The PDK used here is ASAP7 with modified .lib files: the timing, capacitance and power values were changed, while the .lef, .gds and wire RC files are unchanged. All results below are for the modified .lib, and differ from what the original PDK gives.

$ cat config.mk
export PLATFORM = asap7
export DESIGN_NAME = pwm_timebase
export DESIGN_NICKNAME = d
export VERILOG_FILES = /design/src/rtl/pwm_timebase.sv
export SDC_FILE = /design/constraint.sdc
export NUM_CORES = 1
export LEC_CHECK = 0
export BC_NLDM_LIB_FILES = /design/modified/asap7sc7p5t_AO_RVT_FF_nldm_211120.lib /design/modified/asap7sc7p5t_INVBUF_RVT_FF_nldm_220122.lib /design/modified/asap7sc7p5t_OA_RVT_FF_nldm_211120.lib /design/modified/asap7sc7p5t_SIMPLE_RVT_FF_nldm_211120.lib /design/modified/asap7sc7p5t_SEQ_RVT_FF_nldm_220123.lib
export BUFFER_PORTS_ARGS = -buffer_cell BUFx2_ASAP7_75t_R
export CAP_MARGIN = 25
export CORE_MARGIN = 2.5
export CORE_UTILIZATION = 35
export CORNER = BC
export DETAILED_ROUTE_END_ITERATION = 7
export GPL_TIMING_DRIVEN = 1
export PLACE_DENSITY = 0.62
export SLEW_MARGIN = 20
export SYNTH_ARGS = -nofsm -noshare
export SYNTH_HDL_FRONTEND = slang
export SYNTH_SLANG_ARGS = --single-unit
$ cat constraint.sdc
# times in ps, capacitances in fF
create_clock -name clk_psc_i -period 630 [get_ports clk_psc_i]
set_input_delay 63 -clock clk_psc_i [delete_from_list [all_inputs] [get_ports clk_psc_i]]
set_output_delay 63 -clock clk_psc_i [all_outputs]
set_load 0.5 [all_outputs]
$ cat src/rtl/pwm_timebase.sv
// Up/down/center-aligned PWM timebase with shadowed ARR, mode and repetition count.
// Define PWM_TIMEBASE_REP_CNT_EN to gate update events with the repetition counter.
module pwm_timebase #(
    parameter int unsigned CNT_WIDTH = 16,
    parameter int unsigned REP_WIDTH = 8
) (
    input  logic                 clk_psc_i,
    input  logic                 rst_n_i,
    input  logic                 ck_cnt_i,
    input  logic                 cnt_en_i,
    input  logic [1:0]           mode_i,
    input  logic [CNT_WIDTH-1:0] arr_preload_i,
    input  logic                 arpe_i,
    input  logic [REP_WIDTH-1:0] rcr_preload_i,
    input  logic                 ug_i,
    output logic [CNT_WIDTH-1:0] cnt_o,
    output logic                 dir_o,
    output logic                 ovf_o,
    output logic                 udf_o,
    output logic                 uev_o,
    output logic [REP_WIDTH-1:0] rep_cnt_o
);

    typedef enum logic [1:0] {
        ModeUp     = 2'b00,
        ModeDown   = 2'b01,
        ModeCenter = 2'b10
    } mode_e;

    localparam logic [CNT_WIDTH-1:0] CntOne = CNT_WIDTH'(1);

    logic [CNT_WIDTH-1:0] cnt_q, cnt_d;
    logic [CNT_WIDTH-1:0] arr_sh_q, arr_sh_d;
    logic                 dir_q, dir_d;
    logic                 ovf_q, ovf_d;
    logic                 udf_q, udf_d;
    logic                 uev_q, uev_d;
    mode_e                mode_sh_q, mode_sh_d;
    mode_e                mode_in;
    logic                 rep_zero;

    always_comb begin
        case (mode_i)
            2'b01:   mode_in = ModeDown;
            2'b10:   mode_in = ModeCenter;
            default: mode_in = ModeUp;
        endcase
    end

    always_comb begin
        cnt_d     = cnt_q;
        dir_d     = dir_q;
        ovf_d     = 1'b0;
        udf_d     = 1'b0;
        uev_d     = 1'b0;
        mode_sh_d = mode_sh_q;
        arr_sh_d  = arpe_i ? arr_sh_q : arr_preload_i;
        if (!cnt_en_i) begin
            cnt_d     = (mode_in == ModeDown) ? arr_preload_i : '0;
            dir_d     = (mode_in == ModeDown);
            mode_sh_d = mode_in;
            arr_sh_d  = arr_preload_i;
        end else begin
            if (ug_i) begin
                cnt_d = (mode_sh_q == ModeDown) ? arr_sh_q : '0;
                dir_d = (mode_sh_q == ModeDown);
            end else if (ck_cnt_i) begin
                case (mode_sh_q)
                    ModeDown: begin
                        if (cnt_q == '0) begin
                            cnt_d = arr_sh_q;
                            udf_d = 1'b1;
                        end else begin
                            cnt_d = cnt_q - CntOne;
                        end
                    end
                    ModeCenter: begin
                        if (!dir_q) begin
                            if (cnt_q >= arr_sh_q) begin
                                ovf_d = 1'b1;
                                dir_d = 1'b1;
                                cnt_d = (arr_sh_q == '0) ? '0 : cnt_q - CntOne;
                            end else begin
                                cnt_d = cnt_q + CntOne;
                            end
                        end else if (cnt_q == '0) begin
                            udf_d = 1'b1;
                            dir_d = 1'b0;
                            cnt_d = (arr_sh_q == '0) ? '0 : CntOne;
                        end else begin
                            cnt_d = cnt_q - CntOne;
                        end
                    end
                    default: begin
                        if (cnt_q >= arr_sh_q) begin
                            cnt_d = '0;
                            ovf_d = 1'b1;
                        end else begin
                            cnt_d = cnt_q + CntOne;
                        end
                    end
                endcase
            end
            uev_d = ug_i | ((ovf_d | udf_d) & rep_zero);
            // A new mode only re-derives direction; the count carries on from where it is.
            if (uev_d) begin
                mode_sh_d = mode_in;
                arr_sh_d  = arr_preload_i;
                if (mode_in != mode_sh_q) begin
                    dir_d = (mode_in == ModeDown);
                end
            end
        end
    end

    always_ff @(posedge clk_psc_i or negedge rst_n_i) begin
        if (!rst_n_i) begin
            cnt_q     <= '0;
            dir_q     <= 1'b0;
            ovf_q     <= 1'b0;
            udf_q     <= 1'b0;
            uev_q     <= 1'b0;
            arr_sh_q  <= '0;
            mode_sh_q <= ModeUp;
        end else begin
            cnt_q     <= cnt_d;
            dir_q     <= dir_d;
            ovf_q     <= ovf_d;
            udf_q     <= udf_d;
            uev_q     <= uev_d;
            arr_sh_q  <= arr_sh_d;
            mode_sh_q <= mode_sh_d;
        end
    end

`ifdef PWM_TIMEBASE_REP_CNT_EN
    localparam logic [REP_WIDTH-1:0] RepOne = REP_WIDTH'(1);

    logic [REP_WIDTH-1:0] rep_q, rep_d;
    logic [REP_WIDTH-1:0] rcr_sh_q, rcr_sh_d;
    logic                 period_evt;

    assign period_evt = ovf_d | udf_d;
    assign rep_zero   = (rep_q == '0);

    // Reload uses the shadow as it stood before this update event.
    always_comb begin
        rep_d    = rep_q;
        rcr_sh_d = rcr_sh_q;
        if (!cnt_en_i) begin
            rep_d    = rcr_preload_i;
            rcr_sh_d = rcr_preload_i;
        end else if (uev_d) begin
            rep_d    = rcr_sh_q;
            rcr_sh_d = rcr_preload_i;
        end else if (period_evt) begin
            rep_d = rep_q - RepOne;
        end
    end

    always_ff @(posedge clk_psc_i or negedge rst_n_i) begin
        if (!rst_n_i) begin
            rep_q    <= '0;
            rcr_sh_q <= '0;
        end else begin
            rep_q    <= rep_d;
            rcr_sh_q <= rcr_sh_d;
        end
    end

    assign rep_cnt_o = rep_q;
`else
    logic unused_rcr;

    assign unused_rcr = ^rcr_preload_i;
    assign rep_zero   = 1'b1;
    assign rep_cnt_o  = '0;
`endif

    assign cnt_o = cnt_q;
    assign dir_o = dir_q;
    assign ovf_o = ovf_q;
    assign udf_o = udf_q;
    assign uev_o = uev_q;

endmodule

$ cat asap7_excerpts/config.mk
# Some lines of asap7/config.mk
# The design's config.mk overrides what is set with ?=.
export DONT_USE_CELLS          = *x1p*_ASAP7* *xp*_ASAP7*
export DONT_USE_CELLS          += SDF* ICG*
export PLACE_DENSITY ?= 0.60
export MIN_ROUTING_LAYER       ?= M2
export MIN_CLK_ROUTING_LAYER   ?= M4
export MAX_ROUTING_LAYER       ?= M7
$ cat asap7_excerpts/tech.lef
# Some lines of asap7/lef/asap7_tech_1x_201209.lef
LAYER M2
  TYPE ROUTING ;
  DIRECTION HORIZONTAL ;
  WIDTH 0.018 ;
  PITCH 0.045 0.036 ;
END M2
LAYER M3
  TYPE ROUTING ;
  DIRECTION VERTICAL ;
  PITCH 0.036 ;
  WIDTH 0.018 ;
END M3
LAYER M4
  TYPE ROUTING ;
  DIRECTION HORIZONTAL ;
  PITCH 0.048 ;
  WIDTH 0.024 ;
END M4
LAYER M5
  TYPE ROUTING ;
  DIRECTION VERTICAL ;
  PITCH 0.048 ;
  WIDTH 0.024 ;
END M5
LAYER M6
  TYPE ROUTING ;
  DIRECTION HORIZONTAL ;
  PITCH 0.064 ;
  WIDTH 0.032 ;
END M6
LAYER M7
  TYPE ROUTING ;
  DIRECTION VERTICAL ;
  PITCH 0.064 ;
  WIDTH 0.032 ;
  TYPE ROUTING ;
  DIRECTION VERTICAL ;
END M7
# Some lines of asap7/lef/asap7sc7p5t_28_R_1x_220121a.lef
SITE asap7sc7p5t
  CLASS CORE ;
  SIZE 0.054 BY 0.270 ;
END asap7sc7p5t
$ cat asap7_excerpts/setRC.tcl
# Some lines of asap7/setRC.tcl
# kohm/um and fF/um, for estimates until the routed wires are extracted.
set_layer_rc -layer M2 -resistance 4.62311E-02 -capacitance 1.84542E-01
set_layer_rc -layer M3 -resistance 3.63251E-02 -capacitance 1.53955E-01
set_layer_rc -layer M4 -resistance 2.03083E-02 -capacitance 1.89434E-01
set_layer_rc -layer M5 -resistance 1.93005E-02 -capacitance 1.71593E-01
set_layer_rc -layer M6 -resistance 1.18619E-02 -capacitance 1.76146E-01
set_layer_rc -layer M7 -resistance 1.25311E-02 -capacitance 1.47030E-01
set_wire_rc -signal -resistance 3.23151E-02 -capacitance 1.73323E-01
set_wire_rc -clock -resistance 5.13971E-02 -capacitance 1.44549E-01
$ cat asap7_excerpts/modified/cells.lib
/* modified .lib (not the original values) */
/* An excerpt, not the whole library; the values are the modified ones that the flow read. It holds,
   for a selection of cell families, the type with the most instances after synthesis (run 1). Some
   cells of the worst setup path after synthesis (run 1) are included. Some of that path's arcs have
   their delay table, with only the index points near the path's slews and loads. Of an arc's
   conditions, only those that set its delay on the path are kept. Further tables are examples, with
   their first few index points only. Units and nominal conditions, the same in each file, are given
   once. Everything else is left out. */
/* /design/modified/asap7sc7p5t_AO_RVT_FF_nldm_211120.lib (modified) */
library (asap7sc7p5t_AO_RVT_FF_nldm_211120) {
  delay_model : table_lookup;
  capacitive_load_unit (1,ff);
  leakage_power_unit : "1pW";
  time_unit : "1ps";
  voltage_unit : "1V";
  nom_voltage : 0.77;
  lu_table_template (delay_template_7x7_x1) {
    variable_1 : input_net_transition;
    variable_2 : total_output_net_capacitance;
  }
  power_lut_template (power_template_7x7_x1) {
    variable_1 : input_transition_time;
    variable_2 : total_output_net_capacitance;
  }
  cell (AO21x1_ASAP7_75t_R) {
    area : 0.08748;
    leakage_power () {
      value : 107.44;
    }
    pin (Y) {
      direction : output;
      function : "(A1 * A2) + (B)";
      max_capacitance : 46.08;
      internal_power () {
        related_pin : "B";
        when : "(!A1 * !A2)";
        rise_power (power_template_7x7_x1) {
          index_1 ("5, 10, 20");
          index_2 ("0.72, 1.44, 2.88");
          values ( \
            "0.220477, 0.230849, 0.239844", \
            "0.20989, 0.218425, 0.227735", \
            "0.203692, 0.211428, 0.221261" \
          );
        }
      }
    }
    pin (A1) {
      direction : input;
      capacitance : 0.533207;
      rise_capacitance : 0.533207;
      fall_capacitance : 0.525973;
    }
    pin (A2) {
      direction : input;
      capacitance : 0.545389;
      rise_capacitance : 0.545389;
      fall_capacitance : 0.545241;
    }
    pin (B) {
      direction : input;
      capacitance : 0.545638;
      rise_capacitance : 0.539063;
      fall_capacitance : 0.545638;
    }
  }
  cell (AO22x2_ASAP7_75t_R) {
    area : 0.1458;
    pin (Y) {
      direction : output;
      function : "(A1 * A2) + (B1 * B2)";
      max_capacitance : 92.16;
      timing () {
        related_pin : "A2";
        timing_sense : positive_unate;
        timing_type : combinational;
        when : "(A1 * !B1 * B2)";
        cell_fall (delay_template_7x7_x1) {
          index_1 ("5, 10");
          index_2 ("2.88, 5.76");
          values ( \
            "33.4244, 39.9784", \
            "35.2116, 41.7792" \
          );
        }
      }
    }
    pin (A1) {
      direction : input;
      capacitance : 0.492525;
      rise_capacitance : 0.492525;
      fall_capacitance : 0.492218;
    }
    pin (A2) {
      direction : input;
      capacitance : 0.535301;
      rise_capacitance : 0.528905;
      fall_capacitance : 0.535301;
    }
    pin (B1) {
      direction : input;
      capacitance : 0.524068;
      rise_capacitance : 0.524068;
      fall_capacitance : 0.51758;
    }
    pin (B2) {
      direction : input;
      capacitance : 0.557939;
      rise_capacitance : 0.557939;
      fall_capacitance : 0.557908;
    }
  }
}
/* /design/modified/asap7sc7p5t_INVBUF_RVT_FF_nldm_220122.lib (modified) */
library (asap7sc7p5t_INVBUF_RVT_FF_nldm_211120) {
  lu_table_template (delay_template_7x7_x1) {
    variable_1 : input_net_transition;
    variable_2 : total_output_net_capacitance;
  }
  cell (BUFx2_ASAP7_75t_R) {
    area : 0.0729;
    leakage_power () {
      value : 90.4577;
    }
    pin (Y) {
      direction : output;
      function : "A";
      max_capacitance : 92.16;
    }
    pin (A) {
      direction : input;
      capacitance : 0.484715;
      rise_capacitance : 0.484715;
      fall_capacitance : 0.484433;
    }
  }
  cell (BUFx6f_ASAP7_75t_R) {
    area : 0.1458;
    pin (Y) {
      direction : output;
      function : "A";
      max_capacitance : 184.32;
      timing () {
        related_pin : "A";
        timing_sense : positive_unate;
        timing_type : combinational;
        cell_rise (delay_template_7x7_x1) {
          index_1 ("20, 40");
          index_2 ("2.88, 5.76, 11.52, 23.04");
          values ( \
            "21.8653, 24.3101, 28.4923, 36.2511", \
            "26.8319, 29.3453, 33.6323, 41.3883" \
          );
        }
      }
    }
    pin (A) {
      direction : input;
      capacitance : 1.11985;
      rise_capacitance : 1.11985;
      fall_capacitance : 1.11688;
    }
  }
  cell (INVx1_ASAP7_75t_R) {
    area : 0.04374;
    leakage_power () {
      value : 33.5947;
    }
    pin (Y) {
      direction : output;
      function : "!A";
      max_capacitance : 46.08;
    }
    pin (A) {
      direction : input;
      capacitance : 0.464927;
      rise_capacitance : 0.464901;
      fall_capacitance : 0.464927;
    }
  }
  cell (INVx3_ASAP7_75t_R) {
    area : 0.0729;
    pin (Y) {
      direction : output;
      function : "!A";
      max_capacitance : 92.16;
      timing () {
        related_pin : "A";
        timing_sense : negative_unate;
        timing_type : combinational;
        cell_fall (delay_template_7x7_x1) {
          index_1 ("5, 10, 20");
          index_2 ("1.44, 2.88, 5.76");
          values ( \
            "5.52433, 7.22033, 10.3781", \
            "6.83647, 9.06297, 12.5985", \
            "8.48217, 11.5318, 16.1972" \
          );
        }
      }
    }
    pin (A) {
      direction : input;
      capacitance : 1.33243;
      rise_capacitance : 1.3319;
      fall_capacitance : 1.33243;
    }
  }
}
/* /design/modified/asap7sc7p5t_OA_RVT_FF_nldm_211120.lib (modified) */
library (asap7sc7p5t_OA_RVT_FF_nldm_211120) {
  lu_table_template (delay_template_7x7_x1) {
    variable_1 : input_net_transition;
    variable_2 : total_output_net_capacitance;
  }
  cell (OA21x2_ASAP7_75t_R) {
    area : 0.10206;
    leakage_power () {
      value : 165.75;
    }
    pin (Y) {
      direction : output;
      function : "(A1 * B) + (A2 * B)";
      max_capacitance : 92.16;
      timing () {
        related_pin : "B";
        timing_sense : positive_unate;
        timing_type : combinational;
        when : "(A1 * A2)";
        cell_fall (delay_template_7x7_x1) {
          index_1 ("10, 20");
          index_2 ("1.44, 2.88");
          values ( \
            "14.9833, 17.1649", \
            "18.2243, 20.4454" \
          );
        }
      }
    }
    pin (A1) {
      direction : input;
      capacitance : 0.500869;
      rise_capacitance : 0.494197;
      fall_capacitance : 0.500869;
    }
    pin (A2) {
      direction : input;
      capacitance : 0.525277;
      rise_capacitance : 0.525277;
      fall_capacitance : 0.525221;
    }
    pin (B) {
      direction : input;
      capacitance : 0.51542;
      rise_capacitance : 0.51542;
      fall_capacitance : 0.509694;
    }
  }
}
/* /design/modified/asap7sc7p5t_SIMPLE_RVT_FF_nldm_211120.lib (modified) */
library (asap7sc7p5t_SIMPLE_RVT_FF_nldm_250407) {
  lu_table_template (delay_template_7x7) {
    variable_1 : input_net_transition;
    variable_2 : total_output_net_capacitance;
  }
  power_lut_template (power_template_7x7) {
    variable_1 : input_transition_time;
    variable_2 : total_output_net_capacitance;
  }
  cell (AND3x1_ASAP7_75t_R) {
    area : 0.08748;
    cell_leakage_power : 79.3132;
    leakage_power () {
      value : 79.3132;
    }
    pin (Y) {
      direction : output;
      function : "(A * B * C)";
      max_capacitance : 46.08;
    }
    pin (A) {
      direction : input;
      capacitance : 0.516124;
      rise_capacitance : 0.515413;
      fall_capacitance : 0.516124;
    }
    pin (B) {
      direction : input;
      capacitance : 0.483833;
      rise_capacitance : 0.483833;
      fall_capacitance : 0.475008;
    }
    pin (C) {
      direction : input;
      capacitance : 0.509879;
      rise_capacitance : 0.509879;
      fall_capacitance : 0.500448;
    }
  }
  cell (AND4x1_ASAP7_75t_R) {
    area : 0.10206;
    pin (Y) {
      direction : output;
      function : "(A * B * C * D)";
      max_capacitance : 46.08;
      timing () {
        related_pin : "D";
        timing_sense : positive_unate;
        timing_type : combinational;
        cell_rise (delay_template_7x7) {
          index_1 ("20, 40, 80");
          index_2 ("0.72, 1.44, 2.88");
          values ( \
            "41.9516, 47.1717, 55.9181", \
            "44.551, 49.9003, 58.7908", \
            "48.4162, 53.8748, 62.912" \
          );
        }
      }
    }
    pin (A) {
      direction : input;
      capacitance : 0.519496;
      rise_capacitance : 0.518547;
      fall_capacitance : 0.519496;
    }
    pin (B) {
      direction : input;
      capacitance : 0.484949;
      rise_capacitance : 0.484949;
      fall_capacitance : 0.47662;
    }
    pin (C) {
      direction : input;
      capacitance : 0.483568;
      rise_capacitance : 0.483568;
      fall_capacitance : 0.474499;
    }
    pin (D) {
      direction : input;
      capacitance : 0.497744;
      rise_capacitance : 0.497744;
      fall_capacitance : 0.4881;
    }
  }
  cell (MAJx2_ASAP7_75t_R) {
    area : 0.13122;
    cell_leakage_power : 149.593;
    leakage_power () {
      value : 149.593;
    }
    pin (Y) {
      direction : output;
      function : "(A * B) + (A * C) + (B * C)";
      max_capacitance : 92.16;
      timing () {
        related_pin : "A";
        timing_sense : positive_unate;
        timing_type : combinational;
        cell_rise (delay_template_7x7) {
          index_1 ("5, 10, 20");
          index_2 ("1.44, 2.88, 5.76");
          values ( \
            "17.4156, 20.1101, 24.7194", \
            "18.9292, 21.6195, 26.2177", \
            "21.9234, 24.6057, 29.1931" \
          );
        }
      }
    }
    pin (A) {
      direction : input;
      capacitance : 0.59408;
      rise_capacitance : 0.59408;
      fall_capacitance : 0.593805;
    }
    pin (B) {
      direction : input;
      capacitance : 1.12563;
      rise_capacitance : 1.11569;
      fall_capacitance : 1.12563;
    }
    pin (C) {
      direction : input;
      capacitance : 0.969354;
      rise_capacitance : 0.967059;
      fall_capacitance : 0.969354;
    }
  }
  cell (NAND2x1_ASAP7_75t_R) {
    area : 0.08748;
    cell_leakage_power : 70.8321;
    leakage_power () {
      value : 70.8321;
    }
    pin (Y) {
      direction : output;
      function : "(!A) + (!B)";
      max_capacitance : 46.08;
      timing () {
        related_pin : "A";
        timing_sense : negative_unate;
        timing_type : combinational;
        cell_rise (delay_template_7x7) {
          index_1 ("5, 10");
          index_2 ("0.72, 1.44, 2.88");
          values ( \
            "13.2609, 16.6848, 23.3403", \
            "16.0637, 19.508, 26.2088" \
          );
        }
      }
    }
    pin (A) {
      direction : input;
      capacitance : 0.992662;
      rise_capacitance : 0.992662;
      fall_capacitance : 0.961685;
    }
    pin (B) {
      direction : input;
      capacitance : 0.994106;
      rise_capacitance : 0.992625;
      fall_capacitance : 0.994106;
    }
  }
  cell (NOR2x1_ASAP7_75t_R) {
    area : 0.08748;
    cell_leakage_power : 53.6713;
    leakage_power () {
      value : 53.6713;
    }
    pin (Y) {
      direction : output;
      function : "(!A * !B)";
      max_capacitance : 46.08;
      timing () {
        related_pin : "A";
        timing_sense : negative_unate;
        timing_type : combinational;
        cell_rise (delay_template_7x7) {
          index_1 ("5, 10, 20");
          index_2 ("0.72, 1.44, 2.88");
          values ( \
            "9.74749, 12.4614, 17.7693", \
            "11.4984, 14.2988, 19.6333", \
            "13.754, 17.093, 23.0205" \
          );
        }
      }
    }
    pin (A) {
      direction : input;
      capacitance : 0.838869;
      rise_capacitance : 0.810618;
      fall_capacitance : 0.838869;
    }
    pin (B) {
      direction : input;
      capacitance : 0.850226;
      rise_capacitance : 0.850226;
      fall_capacitance : 0.848717;
    }
  }
  cell (OR3x1_ASAP7_75t_R) {
    area : 0.08748;
    cell_leakage_power : 87.368;
    leakage_power () {
      value : 87.368;
    }
    pin (Y) {
      direction : output;
      function : "(A) + (B) + (C)";
      max_capacitance : 46.08;
    }
    pin (A) {
      direction : input;
      capacitance : 0.575252;
      rise_capacitance : 0.575252;
      fall_capacitance : 0.574171;
    }
    pin (B) {
      direction : input;
      capacitance : 0.539605;
      rise_capacitance : 0.529285;
      fall_capacitance : 0.539605;
    }
    pin (C) {
      direction : input;
      capacitance : 0.568716;
      rise_capacitance : 0.557183;
      fall_capacitance : 0.568716;
    }
  }
  cell (OR4x1_ASAP7_75t_R) {
    area : 0.10206;
    pin (Y) {
      direction : output;
      function : "(A) + (B) + (C) + (D)";
      max_capacitance : 46.08;
      timing () {
        related_pin : "D";
        timing_sense : positive_unate;
        timing_type : combinational;
        cell_fall (delay_template_7x7) {
          index_1 ("5, 10, 20");
          index_2 ("0.72, 1.44");
          values ( \
            "34.904, 38.8465", \
            "35.9932, 39.9328", \
            "38.0567, 42.0071" \
          );
        }
      }
    }
    pin (A) {
      direction : input;
      capacitance : 0.578098;
      rise_capacitance : 0.578098;
      fall_capacitance : 0.576734;
    }
    pin (B) {
      direction : input;
      capacitance : 0.540008;
      rise_capacitance : 0.529887;
      fall_capacitance : 0.540008;
    }
    pin (C) {
      direction : input;
      capacitance : 0.538854;
      rise_capacitance : 0.527706;
      fall_capacitance : 0.538854;
    }
    pin (D) {
      direction : input;
      capacitance : 0.55479;
      rise_capacitance : 0.54267;
      fall_capacitance : 0.55479;
    }
  }
  cell (TIEHIx1_ASAP7_75t_R) {
    area : 0.04374;
    cell_leakage_power : 0.795658;
    leakage_power () {
      value : 0.795658;
    }
    pin (H) {
      direction : output;
      function : "1";
    }
  }
  cell (XNOR2x2_ASAP7_75t_R) {
    area : 0.16038;
    cell_leakage_power : 146.647;
    leakage_power () {
      value : 146.647;
    }
    pin (Y) {
      direction : output;
      function : "(A * B) + (!A * !B)";
      max_capacitance : 92.16;
      timing () {
        related_pin : "A";
        timing_sense : non_unate;
        timing_type : combinational;
        cell_rise (delay_template_7x7) {
          index_1 ("5, 10, 20");
          index_2 ("1.44, 2.88, 5.76");
          values ( \
            "24.0529, 26.6831, 31.4053", \
            "25.3932, 28.0297, 32.747", \
            "27.739, 30.372, 35.1016" \
          );
        }
      }
      internal_power () {
        related_pin : "B";
        rise_power (power_template_7x7) {
          index_1 ("5, 10");
          index_2 ("1.44, 2.88, 5.76");
          values ( \
            "2.42158, 2.4598, 2.49223", \
            "2.39845, 2.43438, 2.46879" \
          );
        }
      }
    }
    pin (A) {
      direction : input;
      capacitance : 0.909082;
      rise_capacitance : 0.903697;
      fall_capacitance : 0.909082;
    }
    pin (B) {
      direction : input;
      capacitance : 0.852046;
      rise_capacitance : 0.852046;
      fall_capacitance : 0.771302;
    }
  }
}
/* /design/modified/asap7sc7p5t_SEQ_RVT_FF_nldm_220123.lib (modified) */
library (asap7sc7p5t_SEQ_RVT_FF_nldm_220123) {
  lu_table_template (delay_template_7x7) {
    variable_1 : input_net_transition;
    variable_2 : total_output_net_capacitance;
  }
  power_lut_template (passive_power_template_7x1) {
    variable_1 : input_transition_time;
  }
  cell (DFFASRHQNx1_ASAP7_75t_R) {
    area : 0.37908;
    leakage_power () {
      value : 223.085;
    }
    pin (QN) {
      direction : output;
      function : "IQN";
      max_capacitance : 46.08;
      timing () {
        related_pin : "CLK";
        timing_sense : non_unate;
        timing_type : rising_edge;
        cell_rise (delay_template_7x7) {
          index_1 ("5, 10");
          index_2 ("0.72, 1.44, 2.88");
          values ( \
            "50.2437, 55.0471, 62.9753", \
            "52.3042, 57.1214, 65.0534" \
          );
        }
      }
    }
    pin (CLK) {
      direction : input;
      capacitance : 0.447805;
      rise_capacitance : 0.447805;
      fall_capacitance : 0.447633;
      internal_power () {
        when : "(!D * !RESETN * !SETN * !QN)";
        rise_power (passive_power_template_7x1) {
          index_1 ("5, 10");
          values ( \
            "0.431505, 0.425261" \
          );
        }
      }
    }
    pin (D) {
      direction : input;
      capacitance : 0.554852;
      rise_capacitance : 0.554852;
      fall_capacitance : 0.552255;
    }
    pin (RESETN) {
      direction : input;
      capacitance : 0.714589;
      rise_capacitance : 0.714589;
      fall_capacitance : 0.71227;
    }
    pin (SETN) {
      direction : input;
      capacitance : 1.03637;
      rise_capacitance : 1.03428;
      fall_capacitance : 1.03637;
    }
    ff (IQN,IQNN) {
      clear : "!SETN";
      clocked_on : "CLK";
      next_state : "!D";
      preset : "!RESETN";
    }
  }
}
# results with the modified .lib
---- Yosys cells after proc, flatten, opt, wreduce, memory -nomap -nowiden ----
Cells that the tools add are included.
Widths: inputs -> output; s select.
word-level totals
  register bits after elaboration ......... 38
  latch bits .............................. 0
  RAM bits ................................ 0
  memory bits (read-only) ................. 0
  bits of input ports ..................... 32
  memories kept ........................... 0
cells by class
  $add $sub $neg .......................... 2
  multipliers ............................. 0
  div/mod/pow operators ................... 0
  order comparisons ....................... 1
  eq/ne operators ......................... 9
  shift operators ......................... 0
  mux-type cells .......................... 42
  bitwise logic cells ..................... 2
  reduce and logical (&&, ||, !) cells .... 2
operators by type and width
  operator               count
  $mux 16                14
  $logic_not 16->1       2
  $pmux 16 s2            1
  $mux 1                 22
  $add 16x1->16 const B  1
  $ge 16x16->1           1
  $sub 16x1->16 const B  1
  $eq 2x1->1 const B     3
  $ne 3x2->1 const B     2
  $eq 2x2->1 const B     2
  $mux 2                 2
  $pmux 1 s2             2
  $pmux 2 s2             1
  $ne 2x1->1 const B     1
  $ne 2x2->1             1
  $or 1x1->1             2

---- Logic depth before layout (Yosys ltp) ----
Gate-level depths: netlist (run 1).
  word-level depth ........................ 11
  mapped depth ............................ 12
  depth with buffers taken out ............ 9

---- Worst setup path before layout (run 1) ----
Ideal clock, no wire load.
  kind .................................... register to register
  start point ............................. register cnt_q[3], in the netlist cnt_o[3]
  end point ............................... register cnt_q[2], in the netlist cnt_o[2]
  arrival time ............................ 494.3 ps
  slack ................................... 126.0 ps
  stages on the path, launching flop included .. 13
  buffers on the path ..................... 3
  clock period less this slack ............ 504.0 ps
  path through ............................ DFFASRHQNx1 BUFx6f AND5x2 AND5x2 AND5x2 AND4x1 BUFx6f INVx3 AO22x2 BUFx6f OA21x2 OR4x1 AO222x2
on the way
  cells in the longest elaborated chain, start to end .. 7
  elaborated cells on any way between the ends .. 11
  classes of those cells .................. order compare (1); mux (9); reduce/logical (1)
ends and longest elaborated chain
  what                                              line    text
  start: declaration                                32      logic [CNT_WIDTH-1:0] cnt_q, cnt_d;
  start signal: assignment                          126     cnt_q <= cnt_d;
  $ge 16x16->1 or $logic_not 16->1 (tied branches)  --
  $mux 16 (on tied branches)                        79, 86
  $mux 16                                           78      if (!dir_q) begin
  $pmux 16 s2 (*)                                   68      case (mode_sh_q)
  $mux 16 (*)                                       67      end else if (ck_cnt_i) begin
  $mux 16 (*)                                       64      if (ug_i) begin
  $mux 16 (*)                                       58      if (!cnt_en_i) begin
Mark *: on every way between the ends. The rest lies on a longest branch, timed or not. The select of a mux whose other input is x is not followed.
A chain may end at the register's enable or synchronous reset.

---- Worst setup path in the final report (run 1) ----
  start point ............................. register cnt_q[3], in the netlist cnt_o[3]
  end point ............................... register arr_sh_q[14]
on the way
  cells in the longest elaborated chain, start to end .. 11
  elaborated cells on any way between the ends .. 19
  classes of those cells .................. order compare (1); eq/ne (1); mux (14); bitwise (2); reduce/logical (1)
ends and longest elaborated chain
  what                                              line  text
  $ge 16x16->1 or $logic_not 16->1 (tied branches)  --
  $mux 1 (on tied branches)                         --
  $mux 1                                            78
  $pmux 1 s2                                        68
  $mux 1                                            67
  $mux 1                                            64
  $mux 1                                            58
  $or 1x1->1 (*) (2 in a row)                       104   uev_d = ug_i | ((ovf_d | udf_d) & rep_zero);
  $mux 16                                           106   if (uev_d) begin
  $mux 16                                           58
  end signal: assignment                            131   arr_sh_q <= arr_sh_d;
  end: declaration                                  33    logic [CNT_WIDTH-1:0] arr_sh_q, arr_sh_d;
Marked as above.

---- Use of the excerpt's cells after synthesis (run 1) ----
cells by type
  library cell                   count  area of all instances (um2)
  INVx1                          44     1.925
  AO21x1                         42     3.674
  DFFASRHQNx1                    38     14.405
  BUFx2                          35     2.552
  NOR2x1                         30     2.624
  OA21x2                         24     2.449
  AND3x1                         23     2.012
  NAND2x1                        21     1.837
  XNOR2x2                        20     3.208
  AND4x1                         11     1.123
  OR3x1                          8      0.700
  OR4x1                          5      0.510
  BUFx6f                         4      0.583
  AO22x2                         1      0.146
  MAJx2                          1      0.131
  INVx3                          1      0.073
  TIEHIx1                        1      0.044
  types not in the excerpt (21)  97     12.699
  total                          406    50.695

---- Worst setup path after synthesis (run 1), arc by arc ----
Ideal clock, no wire load.
start of the path
  kind .................................... register to register
  clock arrival at the launching flip-flop .. 0.0 ps
arcs
  library cell  arc      edge in and out  input slew (ps)  load (fF)  cell delay (ps)  arrival at the output (ps)
  DFFASRHQNx1   CLK->QN  rise->rise       0.0              1.12       50.8             50.8
  BUFx6f        A->Y     rise->rise       22.1             5.72       24.8             75.6
  AND5x2        D->Y     rise->rise       13.6             3.12       60.0             135.6
  AND5x2        E->Y     rise->rise       32.0             3.60       64.4             200.0
  AND5x2        E->Y     rise->rise       34.6             1.86       59.9             259.9
  AND4x1        D->Y     rise->rise       25.5             1.12       45.6             305.5
  BUFx6f        A->Y     rise->rise       24.5             5.91       25.5             331.0
  INVx3         A->Y     rise->fall       14.0             0.54       5.9              336.9
  AO22x2        A2->Y    fall->fall       6.4              3.53       35.4             372.3
  BUFx6f        A->Y     fall->fall       22.0             5.32       26.1             398.5
  OA21x2        B->Y     fall->fall       12.0             0.55       14.3             412.7
  OR4x1         D->Y     fall->fall       6.6              0.48       34.0             446.7
  AO222x2       B2->Y    fall->fall       12.0             0.55       47.6             494.3
end of the path
  arrival time ............................ 494.3 ps
  data required time ...................... 620.3 ps
  slack ................................... 126.0 ps

# results with the modified .lib
==> results by group, run 1 <==
Global routing
  • Vias in the first global route: 3,688
  • Tot GR Track Use: 0.05482
  • First-pass GRT wire length: 2.018 mm
  • Largest net degree at the start of global routing: 39
  • Total gr overflow: 0

Pwr
  • PD cells: around 5700 nW/um^2
  • Total Power: ~320 uW
  • Clock power frac: 0.147
  • Peak supply drop: 1.174 mV
  • Sw Ratio: 0.2886
  • Leakage power: roughly 0.033 uW
  • Comb pwr share: 0.488
  • Seq pwr share: 0.365
  • Power Internal: 226.7 uW
  • Switching power: 92.02 uW

Die
  • Core Area: 139.2 um^2
  • Rows: 43
  • # IOs: 60
  • Die ar.: 290.2 um^2
  • Initial Utilization: 0.3642
  • Chip Height: 17.04 um
  • Die Wd: approximately 17 um

Logic synthesis
  • Top post-synthesis cells by area: DFFASRHQNx1 (28%), AO21x1 (7.2%), XNOR2x2 (6.3%)
  • Mean Syn Cell Area: around 0.12 um^2
  • Main synth FF type: DFFASRHQNx1
  • Ys Warns: 1
  • Async set or reset register ratio after synthesis: 1.000
  • Largest area contributor in the netlist: DFFASRHQNx1
  • Post-Syn Area: 50.70 um^2
  • Post-synth top area share: 0.2842
  • Post-synthesis sequential area ratio: 0.2842
  • Yosys cell types: 38
  • Seq cells post-synth: 38
  • Synth Instances: 406

CTS
  • Reg clk slew, reported paths: 22 ps
  • Clock Latency Late Sink: 61 ps
  • Post-cts gate resize count: 0
  • Post-CTS setup buffers: 0
  • H-tree depth: 2
  • Clock sink count: 38
  • CTS buffer count: 5
  • Bufs on Longest Clock Path: 2
  • Hold buffers post-CTS: 0
  • Root Driver: BUFx4
  • CTS tree: done

Final layout
  • Leading cell type in the layout, fill and taps excluded: INVx1
  • Nets: 495
  • Commonest cells after routing, fill and taps aside: INVx1 (46), BUFx2 (43), AO21x1 (42)
  • Antenna cells: 0
  • Share of cells above drive strength 1: 0.3153
  • Design area: 55.90 um^2
  • Fin cells: 549
  • Layout area overhead: 10.27%

STA
  • Fin. Hold Viols: 0
  • Fmax: 1769 MHz
  • Total negative slack: 0 ps
  • Slew Viols, Final: 0
  • Final min period: 565.4 ps
  • # setup viols final: 0
  • Final period util: 0.8974
  • Layout Skew: 3.102 ps
  • Slew HR: 0.4715
  • Slew @ Worst Pin: 169.1 ps
  • Unrepaired setup endpoints after global routing: false

Critical path
  • CP startpoint kind: flop
  • Worst reg-to-reg setup slack: 65 ps
  • Crit end category: flop
  • Arr. time, crit path: roughly 620 ps
  • CP required: slightly below 700 ps
  • Crit. Startpoint: cnt_o[3]
  • CP max FO: 32
  • RR Endpoint: arr_sh_q[14]
  • Worst reg2reg path depth: 9
  • WS Path Type: flop to flop
  • CP Capture Point: arr_sh_q[14]
  • R2r startpoint: cnt_o[3]

Worst hold path
  • Hold WC Path Type: input port to flop
  • Worst Hold Launch: arr_preload_i[4]

Drt
  • Antenna-violating nets left: 0
  • Residual DRC: 0
  • Vias per Instance: between 7 and 8
  • TritonRoute pass-1 iters: 4
  • DR iter-0 viols: 156
  • Final WL: roughly 1.3 mm
  • WL/cell: 2.415 um
  • DR vias: 4,172

Job
  • MaxCap Viol Count: 0

Placed design
  • PortBufs: 43
  • Placed Cells: 542
  • Hpwl dp: 972.6 um
  • Cell Area, Placed: 55.30 um^2
  • Placer Congestion: 0.5519

Outcome
  • Status: finished clean
flip-flops by register name (all words and copies together) (netlist names):
| signal | flops |
|---|---|
| dir_o | 1 |
| mode_sh_q | 2 |
| uev_o | 1 |
| ovf_o | 1 |
| cnt_o | 16 |
| udf_o | 1 |
| arr_sh_q | 16 |
synth_stat cells (6+ instances only):
cell type and count:
OR3x1 8, DFFASRHQNx1 38, XNOR2x2 20, NAND2x1 21, AND3x1 23, AO222x2 7
NOR2x1 30, OAI21x1 6, AO22x1 6, AND4x1 11, OA21x2 24, BUFx2 35
INVx1 44, AO221x1 18, AND2x2 21, AO21x1 42
routing by layer:
metal / GRT usage / vias to the layer above / wire (um)
M4: 0.02380 / 51 / 171
M1: - / 1509 / -
M5: 0.01591 / 0 / 52
M2: 0.1262 / 2313 / 499
M6: 0 / 0 / 0
M3: 0.1017 / 299 / 604
M7: 0 / - / 0
logic make-up (layout without fill, tap and decap cells):
kind of cell / Yosys count / after routing / synth area share
simple gates: 132 / 132 / 0.2473
compound gates: 128 / 128 / 0.2980
buf+inv: 85 / 98 / 0.1030
flops: 38 / 38 / 0.2842
xor+xnor: 20 / 20 / 0.06327
other cells: 2 / 46 / 0.001726
fa+ha+maj: 1 / 1 / 0.002588
critical path: stages (launching register included):
cell and delay (ps):
DFFASRHQNx1 85, AND5x2 73, AND2x2 40, AND3x1 42, AND5x1 75, AND2x2 44, AO21x1 33, AO211x2 94
NOR2x1 25, AO21x1 32
power groups by stage:
stage / combinational (uW) / sequential (uW) / clock [uW]
6_report: 155 / 116 / 47.0
5_1_grt: 161 / 118 / 51.4
4_1_cts: 155 / 116 / 48.1
3_5_place_dp: 155 / 119 / 0
3_3_place_gp: 154 / 119 / 0
2_1_floorplan: 146 / 110 / 0
per-stage QoR:
step           utilization  hold slack (ps)  setup WS, ps
3_5_place_dp        0.3973            81.74         81.30
3_3_place_gp        0.3973            82.65         81.59
6_report            0.4016            21.38         64.65
5_1_grt             0.4016            19.06         50.47
2_1_floorplan            -            40.01         126.0
4_1_cts             0.4016            21.13         74.91
area by class of cell:
class	count	area (um^2)
Multi-Input combinational cell	281	30.98
Clock inverter	2	0.08748
Clock buffer	5	0.5103
Timing Repair Buffer	46	3.397
Tap cell	86	2.508
Inverter	45	1.997
Tie cell	46	2.012
Fill cell	741	83.28
Sequential cell	38	14.41
how the worst min path moves through the flow:
stage,to,cells after the start
detailed placement,arr_sh_q[4],2
global route,arr_sh_q[4],2
global placement,arr_sh_q[4],2
finish,arr_sh_q[4],2
floorplan,arr_sh_q[0],0
CTS,arr_sh_q[4],2
Note: power is estimated with default switching activity, not from simulation.
==> run 2: changes to the inputs <==
- CTS_BUF_LIST: not set -> BUFx8_ASAP7_75t_R
# results with the modified .lib
==> run 2 against run 1 <==
- utilization grew 0.26 points
- sequential share of layout area shrank 0.17 points
- final cell count is the same
- clock skew shrank 0.66 ps
- hold slack gained 11 ps
- power grew 5.7%
- wire length grew 0.15%
- flip-flop and latch count is the same
- critical path type unchanged
- critical endpoint unchanged
==> results by group, run 2 (same netlist as run 1, synthesis figures left out) <==
STA
  • Slew HR: 0.4762 (was 0.4715)
  • Final min period: 563.8 ps (was 565.4 ps)
  • # setup viols final: 0 (unchanged)
  • Unrepaired setup endpoints after global routing: false (unchanged)
  • Slew Viols, Final: 0 (unchanged)
  • Slew @ Worst Pin: 167.6 ps (was 169.1 ps)
  • Layout Skew: 2.439 ps (was 3.102 ps)
  • Fmax: 1774 MHz (was 1769 MHz)
  • Total negative slack: 0 ps (unchanged)
  • Final period util: 0.8950 (was 0.8974)
  • Fin. Hold Viols: 0 (unchanged)

Placed design
  • Hpwl dp: 972.6 um (unchanged)
  • PortBufs: 43 (unchanged)
  • Cell Area, Placed: 55.30 um^2 (unchanged)
  • Placed Cells: 542 (unchanged)
  • Placer Congestion: 0.5519 (unchanged)

Pwr
  • PD cells: 5990 nW/um^2 (was 5703 nW/um^2)
  • Peak supply drop: 1.396 mV (was 1.174 mV)
  • Total Power: 337.0 uW (was 318.8 uW)
  • Comb pwr share: 0.461 (was 0.488)
  • Leakage power: 0.03327 uW (was 0.03287 uW)
  • Switching power: 92.93 uW (was 92.02 uW)
  • Sw Ratio: 0.2757 (was 0.2886)
  • Seq pwr share: 0.347 (was 0.365)
  • Clock power frac: 0.192 (was 0.147)
  • Power Internal: 244.1 uW (was 226.7 uW)

Die
  • Die ar.: 290.2 um^2 (unchanged)
  • Chip Height: 17.04 um (unchanged)
  • Initial Utilization: 0.3642 (unchanged)
  • # IOs: 60 (unchanged)
  • Die Wd: 17.04 um (unchanged)
  • Rows: 43 (unchanged)
  • Core Area: 139.2 um^2 (unchanged)

Critical path
  • CP required: 676 ps (was 685 ps)
  • CP max FO: 32 (unchanged)
  • Critical Path, Cell by Cell: AND5x2 > AND2x2 > AND3x1 > AND5x1 > AND2x2 > AO21x1 > AO211x2 > NOR2x1 > AO21x1 (unchanged)
  • Crit end category: flop (unchanged)
  • CP startpoint kind: flop (unchanged)
  • Buf/Inv on CP: 0 (unchanged)
  • Slowest stage cell, crit path: AO211x2 (unchanged)
  • CP top delay family: simple AND/OR/NAND/NOR gates (unchanged)
  • Arr. time, crit path: 609 ps (was 620 ps)
  • WS Path Type: flop to flop (unchanged)
  • Crit path largest cell delay: 94 ps (about the same)

Drt
  • DR vias: 4,167 (was 4,172)
  • Residual DRC: 0 (unchanged)
  • WL M2: 489 um (was 499 um)
  • WL/cell: 2.419 um (was 2.415 um)
  • M3 Wirelength: 606 um (was 604 um)
  • TritonRoute pass-1 iters: 4 (unchanged)
  • Vias per Instance: 7.590 (was 7.599)
  • Final WL: 1.328 mm (was 1.326 mm)
  • DR iter-0 viols: 134 (was 156)
  • M4 WL: 181 um (was 171 um)
  • Antenna-violating nets left: 0 (unchanged)

Job
  • MaxCap Viol Count: 0 (unchanged)

CTS
  • H-tree depth: 2 (unchanged)
  • CTS tree: done (unchanged)
  • Clock sink count: 38 (unchanged)
  • Post-cts gate resize count: 0 (unchanged)
  • CTS buffer count: 5 (unchanged)
  • Hold buffers post-CTS: 0 (unchanged)
  • Bufs on Longest Clock Path: 2 (unchanged)
  • Root Driver: BUFx8 (was BUFx4)
  • Reg clk slew, reported paths: 16 ps (was 22 ps)
  • Clock Latency Late Sink: 53 ps (was 61 ps)
  • Post-CTS setup buffers: 0 (unchanged)

Global routing
  • First-pass GRT wire length: 2.021 mm (was 2.018 mm)
  • Largest net degree at the start of global routing: 39 (unchanged)
  • Total gr overflow: 0 (unchanged)
  • Vias in the first global route: 3,658 (was 3,688)
  • Tot GR Track Use: 0.05492 (was 0.05482)

Outcome
  • Status: finished clean (unchanged)

Final layout
  • Share of cells above drive strength 1: 0.3153 (unchanged)
  • Fin util: 0.4043 (was 0.4016)
  • Fin cells: 549 (unchanged)
  • Leading cell type in the layout, fill and taps excluded: INVx1 (unchanged)
  • Commonest cells after routing, fill and taps aside: INVx1 (46), BUFx2 (43), AO21x1 (42) (unchanged)
  • Design area: 56.26 um^2 (was 55.90 um^2)
  • Layout area overhead: 10.99% (was 10.27%)
  • Antenna cells: 0 (unchanged)
  • Nets: 495 (unchanged)

Worst hold path
  • Hold WC Path Type: input port to flop (unchanged)
run 2: cell types whose count changed in the layout (fill, tap and decap cells not counted):
cell	previous run	this run
BUFx4	5	0
BUFx8	0	5
run 2: final cells by class:
| cell class | instances | area (um^2) |
|---|---|---|
| clock buffers | 5 | 0.8748 |
| clock inverters | 2 | 0.08748 |
| fillers | 745 | 82.92 |
| inverters | 45 | 1.997 |
| multi-input cells | 281 | 30.98 |
| flip-flops and latches | 38 | 14.41 |
| well taps | 86 | 2.508 |
| tie cells | 46 | 2.012 |
| repair buffers | 46 | 3.397 |
run 2: worst paths after layout:
kind,startpoint,endpoint,slack (ps),cells past startpoint
setup / recovery,cnt_o[3],arr_sh_q[14],66,9
max in group asynchronous,rst_n_i,cnt_o[11],559,1
min in group asynchronous,rst_n_i,arr_sh_q[5],35,1
hold reg to reg,arr_sh_q[4],arr_sh_q[4],83,2
setup reg to reg,cnt_o[3],arr_sh_q[14],66,9
hold / removal,arr_preload_i[4],arr_sh_q[4],32,2
run 2: metal layers:
layer  GRT usage  part of all wire  vias up
M4       0.02339              0.14       43
M2        0.1269              0.37     2274
M6             0                 0        0
M1             -                 -     1509
M5       0.01591             0.038        0
M7             0                 0        -
M3        0.1018              0.46      341
run 2: power groups by stage:
stage | Sequential [uW] | Combinational [uW] | Clock (uW)
global placement | 119 | 154 | 0
CTS | 117 | 155 | 66.2
finish | 117 | 155 | 64.9
floorplan | 110 | 146 | 0
global route | 118 | 161 | 69.8
detailed placement | 119 | 155 | 0
run 2: per-stage QoR:
stage | setup WS, ps | hold WS (ps)
after floorplan | 126.0 | 40.01
after global placement | 81.59 | 82.65
after detailed placement | 81.30 | 81.74
after CTS | 76.22 | 31.53
after global routing | 51.60 | 30.41
final | 66.16 | 31.99
